===== config.mk =====
export PLATFORM = ihp-sg13g2
export DESIGN_NAME = commit_scheduler
export DESIGN_NICKNAME = d
export VERILOG_FILES = /design/src/rtl/commit_scheduler.sv
export SDC_FILE = /design/constraint.sdc
export NUM_CORES = 1
export LEC_CHECK = 0
export ABC_AREA = 1
export BUFFER_PORTS_ARGS = -buffer_cell sg13g2_buf_1
export CORE_MARGIN = 20
export CORE_UTILIZATION = 55
export DETAILED_ROUTE_END_ITERATION = 8
export GPL_ROUTABILITY_DRIVEN = 0
export PLACE_DENSITY = 0.95
export SLEW_MARGIN = 20
export SYNTH_ARGS = -nofsm -noshare
export SYNTH_HDL_FRONTEND = slang
export SYNTH_SLANG_ARGS = --single-unit

===== constraint.sdc =====
create_clock -name clk -period 6.01 [get_ports clk]
set_input_delay 0.601 -clock clk [delete_from_list [all_inputs] [get_ports clk]]
set_output_delay 0.601 -clock clk [all_outputs]
set_load 0.02 [all_outputs]

===== src/rtl/commit_scheduler.sv =====
// commit_scheduler
//   Retires the head entry of the commit ring in order. The head entry's type
//   selects the resource the commit waits on:
//     COMMIT_GPR    (2'd0) : waits for the ALU result, then writes the register file
//     COMMIT_GPR_IN (2'd1) : waits for a receiver byte, then writes the register file
//     COMMIT_OUT    (2'd2) : requests the transmitter and waits for it to accept
//     2'd3                 : illegal; sets the sticky error flag
//   GPR and GPR_IN commits share one registered register-file write stage.
//   This block also handles run/halt/single-step control and keeps the debug
//   counters.
//
// Ports
//   clk, reset            clock and asynchronous active-high reset
//   head_valid/type/dst   head entry of the commit ring
//   head_pop              head retired this cycle
//   gpr_result_valid/...  ALU result for the head entry
//   in_valid/data/ack     receiver byte interface
//   out_valid/ready/data  transmitter request (out_data = gpr_result[7:0])
//   rf_we/waddr/wdata     registered register-file write port
//   run, step, halted     debug run control
//   error                 sticky illegal-type flag
//   retired_count         wrapping count of retirements
//   stall_count           saturating count of cycles where head_valid=1 and head_pop=0
//
// Handshakes: a transfer happens in the cycle where valid and ready (or
// ack/pop) are both high. head_pop, in_ack and out_valid are combinational
// from the current inputs and state.
module commit_scheduler #(
  parameter int DATA_WIDTH     = 32,
  parameter int REG_ADDR_WIDTH = 5,
  parameter int CNT_WIDTH      = 32
) (
  input  logic                      clk,
  input  logic                      reset,
  input  logic                      head_valid,
  input  logic [1:0]                head_type,
  input  logic [REG_ADDR_WIDTH-1:0] head_dst,
  output logic                      head_pop,
  input  logic                      gpr_result_valid,
  input  logic [DATA_WIDTH-1:0]     gpr_result,
  input  logic                      in_valid,
  input  logic [7:0]                in_data,
  output logic                      in_ack,
  output logic                      out_valid,
  input  logic                      out_ready,
  output logic [7:0]                out_data,
  output logic                      rf_we,
  output logic [REG_ADDR_WIDTH-1:0] rf_waddr,
  output logic [DATA_WIDTH-1:0]     rf_wdata,
  input  logic                      run,
  input  logic                      step,
  output logic                      halted,
  output logic                      error,
  output logic [CNT_WIDTH-1:0]      retired_count,
  output logic [15:0]               stall_count
);

  localparam logic [1:0] COMMIT_GPR    = 2'd0;
  localparam logic [1:0] COMMIT_GPR_IN = 2'd1;
  localparam logic [1:0] COMMIT_OUT    = 2'd2;

  logic                      step_credit_q, step_credit_d;
  logic                      error_q, error_d;
  logic                      rf_we_q, rf_we_d;
  logic [REG_ADDR_WIDTH-1:0] rf_waddr_q, rf_waddr_d;
  logic [DATA_WIDTH-1:0]     rf_wdata_q, rf_wdata_d;
  logic [CNT_WIDTH-1:0]      retired_q, retired_d;
  logic [15:0]               stall_q, stall_d;

  logic commit_en;
  logic active;
  logic illegal;
  logic wr_load;
  logic [DATA_WIDTH-1:0] wr_data;

  assign commit_en = !error_q && (run || step_credit_q);
  assign active    = head_valid && commit_en;

  // Retire decision for the current head.
  always_comb begin
    head_pop  = 1'b0;
    in_ack    = 1'b0;
    out_valid = 1'b0;
    illegal   = 1'b0;
    wr_load   = 1'b0;
    wr_data   = gpr_result;
    if (active) begin
      case (head_type)
        COMMIT_GPR: begin
          if (gpr_result_valid) begin
            head_pop = 1'b1;
            wr_load  = 1'b1;
          end
        end
        COMMIT_GPR_IN: begin
          if (in_valid) begin
            head_pop = 1'b1;
            in_ack   = 1'b1;
            wr_load  = 1'b1;
            wr_data  = DATA_WIDTH'(in_data);
          end
        end
        COMMIT_OUT: begin
          out_valid = 1'b1;
          head_pop  = out_ready;
        end
        default: illegal = 1'b1;
      endcase
    end
  end

  always_comb begin
    // A pop that used the credit clears it. A step that arrives while the
    // credit is already set is dropped, so steps do not queue.
    step_credit_d = step_credit_q;
    if (head_pop && step_credit_q)
      step_credit_d = 1'b0;
    else if (step && !step_credit_q)
      step_credit_d = 1'b1;

    error_d = error_q || illegal;

    // Address and data only change on a write. rf_we alone says whether
    // a write is happening.
    rf_we_d    = wr_load;
    rf_waddr_d = wr_load ? head_dst : rf_waddr_q;
    rf_wdata_d = wr_load ? wr_data  : rf_wdata_q;

    retired_d = head_pop ? retired_q + 1'b1 : retired_q;

    stall_d = stall_q;
    if (head_valid && !head_pop && (stall_q != 16'hFFFF))
      stall_d = stall_q + 16'd1;
  end

  always_ff @(posedge clk or posedge reset) begin
    if (reset) begin
      step_credit_q <= 1'b0;
      error_q       <= 1'b0;
      rf_we_q       <= 1'b0;
      rf_waddr_q    <= '0;
      rf_wdata_q    <= '0;
      retired_q     <= '0;
      stall_q       <= '0;
    end else begin
      step_credit_q <= step_credit_d;
      error_q       <= error_d;
      rf_we_q       <= rf_we_d;
      rf_waddr_q    <= rf_waddr_d;
      rf_wdata_q    <= rf_wdata_d;
      retired_q     <= retired_d;
      stall_q       <= stall_d;
    end
  end

  assign out_data      = gpr_result[7:0];
  assign rf_we         = rf_we_q;
  assign rf_waddr      = rf_waddr_q;
  assign rf_wdata      = rf_wdata_q;
  assign halted        = !run && !step_credit_q;
  assign error         = error_q;
  assign retired_count = retired_q;
  assign stall_count   = stall_q;

endmodule


==> results.sh, run 1 <==
export IMPL_status="complete, but fails checks"
export IMPL_violations="max-fanout violations"
export IMPL_syn_to_final_growth_pct=22.5
export IMPL_maxSlewHeadroom=0.906
export IMPL_cts_hold_buf=0
export IMPL_design_core_area_um2=12500
export IMPL_stdcell_area_um2=8810
export IMPL_critPathCaptureType="output port"
export IMPL_antenna_found_initial=0
export IMPL_hold_viol=0
export IMPL_dp_slack_ns=3.99
export IMPL_switching_share=0.181
export IMPL_cp_slowest_cell="nor2b_1"
export IMPL_numPortBuffers=153
export IMPL_min_period_ns=2.04
export IMPL_final_nets=656
export IMPL_clockPowerShare=0.273
export IMPL_drive_gt1_frac=0.0461
export IMPL_avgSynthCellArea_um2=17.2
export IMPL_vias=3482
export IMPL_root_buffer="buf_4"
export IMPL_required_ns=5.41
export IMPL_p_int_mw=1.05
export IMPL_arrival_ns=1.44
export IMPL_p_switching_uw=233
export IMPL_finish_cell_count_without_fillers=607
export IMPL_cts_made_buffers=17
export IMPL_max_freq_mhz=490
export IMPL_grt_first_pass_wirelength_mm=24.5
export IMPL_cts_resized_gates=0
export IMPL_slew_violations=0
export IMPL_fin_ws_ns=3.97
export IMPL_dpl_cell_count=582
export IMPL_htreeDepth=4
export IMPL_finalCritPeriodShare=0.340
export IMPL_dp_hpwl_mm=13.3
export IMPL_syn_nets=473
export IMPL_clock_path_buffers=2
export IMPL_crit_type="input port to output port"
export IMPL_rsz0062_at_grt="no"
export IMPL_pwr_share_comb=0.083
export IMPL_finalSetupViolCount=0
export IMPL_path_clk_slew_ns=0.04
export IMPL_clock_latency_ns=0.33
export IMPL_power_density_nw_per_um2=146
export IMPL_cts_setup_buffers=0
export IMPL_wl_mm=16.4
export IMPL_clkSinkCount=88
export IMPL_rows=29
export IMPL_synth_seq_area_share=0.599
export IMPL_die_w_um=154
export IMPL_syn_area_um2=7190
export IMPL_grt_pass1_vias=3456
export IMPL_cap_violations=0
export IMPL_synthTopCellsByArea="dfrbpq_1, o21ai_1, nand2_1, xnor2_1, nand3_1"
export IMPL_die_h_um=154
export IMPL_synth_top_area_share=0.599
export IMPL_p_leak_nw=280
export IMPL_worstPathCellList="buf_1 > inv_1 > nand3_1 > nand2_1 > nand2_2 > nor2b_1 > inv_1 > buf_1"
export IMPL_synthCells=418
export IMPL_drt_iter0_markers=171
export IMPL_slowest_delay_ns=0.21
export IMPL_worst_pin_slew_ns=0.235
export IMPL_yosysTopAreaCell="dfrbpq_1"
export IMPL_initial_core_util=0.577
export IMPL_grt_ovfl_total=0
export IMPL_dr_pass1_iters=4
export IMPL_via_per_inst=5.74
export IMPL_hp_class="register to register"
export IMPL_num_antenna_cells=0
export IMPL_drv_fanout=1
export IMPL_cp_max_fo=8
export IMPL_die_area_um2=23800
export IMPL_grt_start_max_net_pins=17
export IMPL_cts_tree="done"
export IMPL_yosysUniqueCellTypes=25
export IMPL_skew_ns=0.00391
export IMPL_place_area_um2=8370
export IMPL_critPathLaunchType="input port"
export IMPL_p_seq_frac=0.644
export IMPL_drcViolationCount=0
export IMPL_total_power_mw=1.29
export IMPL_ys_ff_latch=88
export IMPL_taps=0
export IMPL_fin_tns_setup_ns=0
export IMPL_ios=154
export IMPL_ant_nets=0
export IMPL_grt_usage=0.0928
export IMPL_post_drt_wl_per_cell_um=27.1
export IMPL_ys_warn_count=1
export IMPL_max_vdd_ir_drop_mv=1.79
## final timing paths
check / from / endpoint / slack (ns) / cells past startpoint
setup / recovery: head_type[0] / head_pop / 3.97 / 8
hold / removal: stall_count[13] / stall_count[13] / 0.29 / 1
setup reg to reg: step_credit_q / retired_count[30] / 4.45 / 10
hold reg to reg: stall_count[13] / stall_count[13] / 0.29 / 1
max in group asynchronous: reset / retired_count[21] / 4.58 / 6
min in group asynchronous: reset / rf_wdata[15] / 0.67 / 3
## final cells by class
class / count / area [µm²]
timing repair buffer: 184 / 1340
sequential: 88 / 4310
multi-input combinational: 255 / 2420
clock inverter: 8 / 43.5
inverter: 55 / 303
clock buffer: 17 / 392
fill: 571 / 3660
## stage by stage
| stage | hold WS (ns) | util |
|---|---|---|
| after global routing | 0.305 | 0.706 |
| after global placement | 0.268 | 0.671 |
| after CTS | 0.296 | 0.706 |
| after floorplan | 0.277 | - |
| after detailed placement | 0.286 | 0.671 |
| final | 0.293 | 0.706 |
## cell usage in the layout (no fill, tap or decap), drive strengths merged, types with 2 or more instances in the layout
cell	count
a21oi	12
buf	201
dfrbpq	88
inv	63
mux2	5
nand2	58
nand2b	2
nand3	35
nand4	4
nor2	36
nor2b	11
nor3	6
nor4	3
o21ai	47
xnor2	25
xor2	9
## cells in the mapped netlist, drive strengths merged
cell / count
buf: 20
nand3: 35
nor3: 6
and2: 1
nor2: 36
mux2: 5
a21oi: 12
nor2b: 11
xor2: 9
nand4: 4
nand2b: 2
a22oi: 1
inv: 55
nand2: 58
nor4: 3
xnor2: 25
o21ai: 47
dfrbpq: 88
## state kept, by name (all words and copies together), names as in the netlist
signal         count
rf_wdata          32
step_credit_q      1
rf_we              1
stall_count       16
retired_count     32
rf_waddr           5
error              1
## routing by layer
| layer | GRT usage | up-vias | wire length, µm |
|---|---|---|---|
| Metal1 | - | 1776 | - |
| Metal5 | 0 | - | 0 |
| Metal3 | 0.144 | 78 | 7570 |
| Metal2 | 0.239 | 1626 | 8500 |
| Metal4 | 0 | 2 | 366 |
## power groups by stage
stage | clock network, mW | registers (mW) | logic (mW)
5_1_grt | 0.378 | 0.832 | 0.119
3_5_place_dp | 0 | 0.837 | 0.107
2_1_floorplan | 0 | 0.853 | 0.0448
3_3_place_gp | 0 | 0.833 | 0.103
6_report | 0.350 | 0.828 | 0.107
4_1_cts | 0.357 | 0.829 | 0.109
## critical path, delay by kind of cell
kind	cells	cell delay (ns)
buffers and inverters	4	0.45
and+or+nand+nor	4	0.39
## cell families (layout without fill, tap and decap cells)
logic type,Yosys count,in the layout,share of synthesized area
AOI/OAI and AO/OA,60,60,0.0759
and+or+nand+nor,156,156,0.180
muxes,5,5,0.0126
buffers and inverters,75,264,0.0636
DFF,88,88,0.599
xor gates and xnor gates,34,34,0.0686
(Power assumes the default switching activity.)
==> inputs of run 2 (changes only) <==
--- a/config.mk
+++ b/config.mk
@@ -8,10 +8,10 @@
 export ABC_AREA = 1
 export BUFFER_PORTS_ARGS = -buffer_cell sg13g2_buf_1
 export CORE_MARGIN = 20
-export CORE_UTILIZATION = 55
+export CORE_UTILIZATION = 51
 export DETAILED_ROUTE_END_ITERATION = 8
 export GPL_ROUTABILITY_DRIVEN = 0
-export PLACE_DENSITY = 0.95
+export PLACE_DENSITY = 0.9
 export SLEW_MARGIN = 20
 export SYNTH_ARGS = -nofsm -noshare
 export SYNTH_HDL_FRONTEND = slang
==> constraint.sdc (replaced) <==
create_clock -name clk -period 2.06 [get_ports clk]
set_input_delay 0.206 -clock clk [delete_from_list [all_inputs] [get_ports clk]]
set_output_delay 0.206 -clock clk [all_outputs]
set_load 0.02 [all_outputs]
==> run 2 against run 1 <==
- the run still ends with max-fanout violations unresolved
- clock skew grew 0.0014 ns
- non-clock buffer count is the same
- first-iteration DRC count grew 19%
- sequential cell count is the same
==> results.sh, run 2 (synthesis results as in run 1) <==
export IMPL_arrival_ns=1.46
export IMPL_rows=30
export IMPL_cap_violations=0
export IMPL_status="complete, but fails checks"
export IMPL_regArea_um2=4310
export IMPL_required_ns=1.85
export IMPL_drv_fanout=1
export IMPL_hp_class="input port to register"
export IMPL_critPathLaunchType="register"
export IMPL_numPortBuffers=153
export IMPL_via_per_inst=5.59
export IMPL_endpoint="head_pop"
export IMPL_worstReg2RegEnd="retired_count[30]"
export IMPL_cts_tree="done"
export IMPL_startpoint="step_credit_q"
export IMPL_worst_pin_slew_ns=0.499
export IMPL_power_density_nw_per_um2=424
export IMPL_skew_ns=0.00526
export IMPL_die_area_um2=25200
export IMPL_cts_resized_gates=0
export IMPL_grt_pass1_vias=3604
export IMPL_drcViolationCount=0
export IMPL_rsz0062_at_grt="no"
export IMPL_syn_to_final_growth_pct=22.6
export IMPL_total_power_mw=3.74
export IMPL_ant_nets=0
export IMPL_dr_pass1_iters=4
export IMPL_setup_reg_to_reg_worst_slack_ns=0.54
export IMPL_die_h_um=159
export IMPL_crit_type="register to output port"
export IMPL_cts_setup_buffers=0
export IMPL_drive_gt1_frac=0.0560
export IMPL_wl_mm=15.8
export IMPL_grt_ovfl_total=0
export IMPL_finalSetupViolCount=0
export IMPL_finalCritPeriodShare=0.807
export IMPL_slew_violations=0
export IMPL_multi_input_area_um2=2420
export IMPL_clkSinkCount=88
export IMPL_clock_path_buffers=2
export IMPL_maxSlewHeadroom=0.801
export IMPL_grt_start_max_net_pins=17
export IMPL_clock_latency_ns=0.33
export IMPL_vias=3392
export IMPL_mostFrequentLayoutCell="buf_1"
export IMPL_grt_first_pass_wirelength_mm=24.5
export IMPL_num_antenna_cells=0
export IMPL_drt_iter0_markers=203
export IMPL_cp_max_fo=8
export IMPL_initial_core_util=0.535
export IMPL_violations="max-fanout violations"
export IMPL_design_core_area_um2=13400
export IMPL_ios=154
export IMPL_hold_viol=0
export IMPL_regToRegStartpoint="retired_count[8]"
export IMPL_path_clk_slew_ns=0.04
export IMPL_antenna_found_initial=0
export IMPL_fin_tns_setup_ns=0
export IMPL_cts_hold_buf=0
export IMPL_max_vdd_ir_drop_mv=5.31
export IMPL_critPathCaptureType="output port"
export IMPL_post_drt_wl_per_cell_um=26.0
export IMPL_root_buffer="buf_4"
export IMPL_dp_hpwl_mm=12.9
export IMPL_layout_common_cells="buf_1, dfrbpq_1, inv_1, nand2_1, o21ai_1"
export IMPL_min_period_ns=1.66
export IMPL_grt_usage=0.0856
export IMPL_p_leak_nw=338
export IMPL_htreeDepth=4
export IMPL_cts_made_buffers=17
export IMPL_reg2regPathDepth=10
export IMPL_max_freq_mhz=602
export IMPL_die_w_um=159
export IMPL_taps=0
export IMPL_nFillCells=664
export IMPL_final_nets=656
-- run 2: worst min path at each step --
stage                     slack [ns]                 to  cells past startpoint               from
after floorplan                 0.28      step_credit_q                      1      step_credit_q
after global placement          0.28  retired_count[31]                      1  retired_count[31]
after detailed placement        0.28  retired_count[21]                      1  retired_count[21]
after CTS                       0.03       rf_wdata[11]                      3     gpr_result[11]
after global routing            0.01        rf_wdata[9]                      3      gpr_result[9]
final                           0.04       rf_wdata[11]                      3     gpr_result[11]
-- run 2: metrics by stage --
step                      area [µm²]  worst slack (ns)  hold slack, ns  instances   util
after floorplan                 7190             0.125           0.277        418      -
after global placement          8380             0.448           0.278        582  0.624
after detailed placement        8380             0.342           0.283        582  0.624
after CTS                       8820             0.332          0.0256        607  0.656
after global routing            8820             0.211          0.0150        607  0.656
final                           8820             0.398          0.0404        607  0.656
-- run 2: routing by layer --
metal | wire (µm) | GRT usage | up-vias
Metal2 | 8180 | 0.209 | 1566
Metal3 | 7380 | 0.140 | 55
Metal1 | - | - | 1769
Metal5 | 4 | 0 | -
Metal4 | 242 | 0.000715 | 2
-- run 2: where the power goes --
group / switching (mW) / total, mW / internal [mW]
combinational: 0.193 / 0.305 / 0.112
sequential: 0.0535 / 2.41 / 2.36
clock: 0.419 / 1.02 / 0.596
-- run 2: final cells by class --
type / instances / area share
clock buffers: 17 / 0.0444
clock inverters: 8 / 0.00494
inverters: 55 / 0.0344
multi-input cells: 255 / 0.275
flip-flops and latches: 88 / 0.489
repair buffers: 184 / 0.153
-- run 2: worst max-delay path, cell delays in order, from the launching register on --
cell      delay [ns]
dfrbpq_1        0.20
nor2_2          0.08
nor3_1          0.05
nand2_2         0.10
nor2b_1         0.26
buf_2           0.18
inv_1           0.11
buf_1           0.14
==> inputs of run 3 (changes only) <==
--- a/config.mk
+++ b/config.mk
@@ -8,10 +8,10 @@
 export ABC_AREA = 1
 export BUFFER_PORTS_ARGS = -buffer_cell sg13g2_buf_1
 export CORE_MARGIN = 20
-export CORE_UTILIZATION = 51
+export CORE_UTILIZATION = 46
 export DETAILED_ROUTE_END_ITERATION = 8
 export GPL_ROUTABILITY_DRIVEN = 0
-export PLACE_DENSITY = 0.9
+export PLACE_DENSITY = 0.86
 export SLEW_MARGIN = 20
 export SYNTH_ARGS = -nofsm -noshare
 export SYNTH_HDL_FRONTEND = slang
==> constraint.sdc (replaced) <==
create_clock -name clk -period 1.49 [get_ports clk]
set_input_delay 0.149 -clock clk [delete_from_list [all_inputs] [get_ports clk]]
set_output_delay 0.149 -clock clk [all_outputs]
set_load 0.02 [all_outputs]
==> run 3 against run 2 <==
- the run still ends with max-fanout violations unresolved
- design area grew 6.6%
- utilization down 3.3 points
- global-route usage is 0.17 points lower
==> results.sh, run 3 (synthesis results as in run 1) <==
export IMPL_num_antenna_cells=0
export IMPL_worst_pin_slew_ns=0.236
export IMPL_max_vdd_ir_drop_mv=7.46
export IMPL_vias=3581
export IMPL_clockPowerShare=0.273
export IMPL_drt_iter0_markers=144
export IMPL_hold_viol=0
export IMPL_mostFrequentLayoutCell="buf_1"
export IMPL_maxSlewHeadroom=0.906
export IMPL_fin_tns_setup_ns=0
export IMPL_antenna_found_initial=0
export IMPL_max_freq_mhz=734
export IMPL_die_area_um2=27200
export IMPL_clkSinkCount=88
export IMPL_drive_gt1_frac=0.0728
export IMPL_syn_to_final_growth_pct=30.8
export IMPL_min_period_ns=1.36
export IMPL_arrival_ns=1.58
export IMPL_required_ns=1.71
export IMPL_cp_max_fo=4
export IMPL_post_drt_wl_per_cell_um=26.7
export IMPL_hp_class="input port to register"
export IMPL_power_density_nw_per_um2=557
export IMPL_pwr_share_comb=0.090
export IMPL_status="complete, but fails checks"
export IMPL_taps=0
export IMPL_rows=32
export IMPL_wl_mm=17.2
export IMPL_hold_slack_ns=0.0125
export IMPL_dp_hpwl_mm=13.3
export IMPL_clock_path_buffers=2
export IMPL_switching_share=0.183
export IMPL_htreeDepth=4
export IMPL_numPortBuffers=153
export IMPL_final_nets=695
export IMPL_cts_tree="done"
export IMPL_p_switching_uw=958
export IMPL_grt_usage=0.0838
export IMPL_skew_ns=0.00511
export IMPL_critPathCaptureType="register"
export IMPL_slew_violations=0
export IMPL_path_clk_slew_ns=0.04
export IMPL_p_leak_nw=421
export IMPL_layout_common_cells="buf_1, dfrbpq_1, inv_1, nand2_1, o21ai_1"
export IMPL_dr_pass1_iters=4
export IMPL_cts_made_buffers=17
export IMPL_clock_latency_ns=0.33
export IMPL_violations="max-fanout violations"
export IMPL_drv_fanout=1
export IMPL_die_w_um=165
export IMPL_grt_ovfl_total=0
export IMPL_grt_start_max_net_pins=17
export IMPL_drcViolationCount=0
export IMPL_root_buffer="buf_4"
export IMPL_grt_pass1_vias=3644
export IMPL_crit_type="register to register"
export IMPL_dpl_cell_count=593
export IMPL_ant_nets=0
export IMPL_grt_first_pass_wirelength_mm=25.4
export IMPL_cap_violations=0
export IMPL_total_power_mw=5.24
export IMPL_finish_cell_count_without_fillers=646
export IMPL_initial_core_util=0.476
export IMPL_rsz0062_at_grt="no"
export IMPL_critPathLaunchType="register"
export IMPL_finalSetupViolCount=0
export IMPL_die_h_um=165
export IMPL_design_core_area_um2=15100
export IMPL_finalCritPeriodShare=0.915
export IMPL_via_per_inst=5.54
export IMPL_ios=154
export IMPL_p_seq_frac=0.637
export IMPL_p_int_mw=4.28
## run 3: what timing repair did
item | 4_1_cts | 5_1_grt
resized for setup | 3 | 7
gates cloned | 0 | 0
pin swaps | 0 | 3
setup endpoints to repair | 1 | 17
setup buffers | 0 | 3
hold buffers | 21 | 4
hold endpoints to repair | 21 | 4
## run 3: final cells by class
class / count / area [µm²]
Inverter: 55 / 307
Sequential cell: 88 / 4310
Clock buffer: 17 / 392
Timing Repair Buffer: 223 / 1910
Clock inverter: 8 / 43.5
Multi-Input combinational cell: 255 / 2450
Fill cell: 727 / 5690
## run 3: final timing paths
kind                                   from           endpoint  slack (ns)  cells past startpoint
max in group asynchronous             reset  retired_count[26]        0.93                      4
max                        retired_count[8]  retired_count[30]        0.13                     10
max reg2reg                retired_count[8]  retired_count[30]        0.13                     10
min                          gpr_result[24]       rf_wdata[24]        0.01                      3
min in group asynchronous             reset       rf_wdata[29]        0.08                      2
min reg2reg                   step_credit_q      step_credit_q        0.29                      1
## run 3: worst max-delay path, stage by stage, from the launching register on
cell	delay, ns
dfrbpq_1	0.22
nand2_1	0.09
nor2_1	0.13
nand2b_1	0.10
nor2_2	0.08
nand3_1	0.15
buf_1	0.12
nor3_2	0.13
nand4_1	0.12
nand2_1	0.06
nand2_1	0.05
## run 3: per-stage QoR
stage,util,instance area [µm²],setup slack (ns)
after floorplan,-,7190,0.217
after global placement,0.563,8510,0.181
after detailed placement,0.563,8510,0.0301
after CTS,0.616,9290,0.0281
after global routing,0.623,9410,0.0115
final,0.623,9410,0.127
## run 3: layer usage
layer / track usage / routed length [µm] / up-vias
Metal1: - / - / 1850
Metal2: 0.215 / 9110 / 1676
Metal3: 0.130 / 7890 / 55
Metal4: 0 / 217 / 0
Metal5: 0 / 0 / -
## run 3: power by group through the flow
stage               combinational [mW]  clock [mW]  sequential (mW)
floorplan                        0.181           0             3.44
global placement                 0.423           0             3.36
finish                           0.473        1.43             3.34
global route                     0.518        1.55             3.35
detailed placement               0.431           0             3.37
CTS                              0.467        1.46             3.34
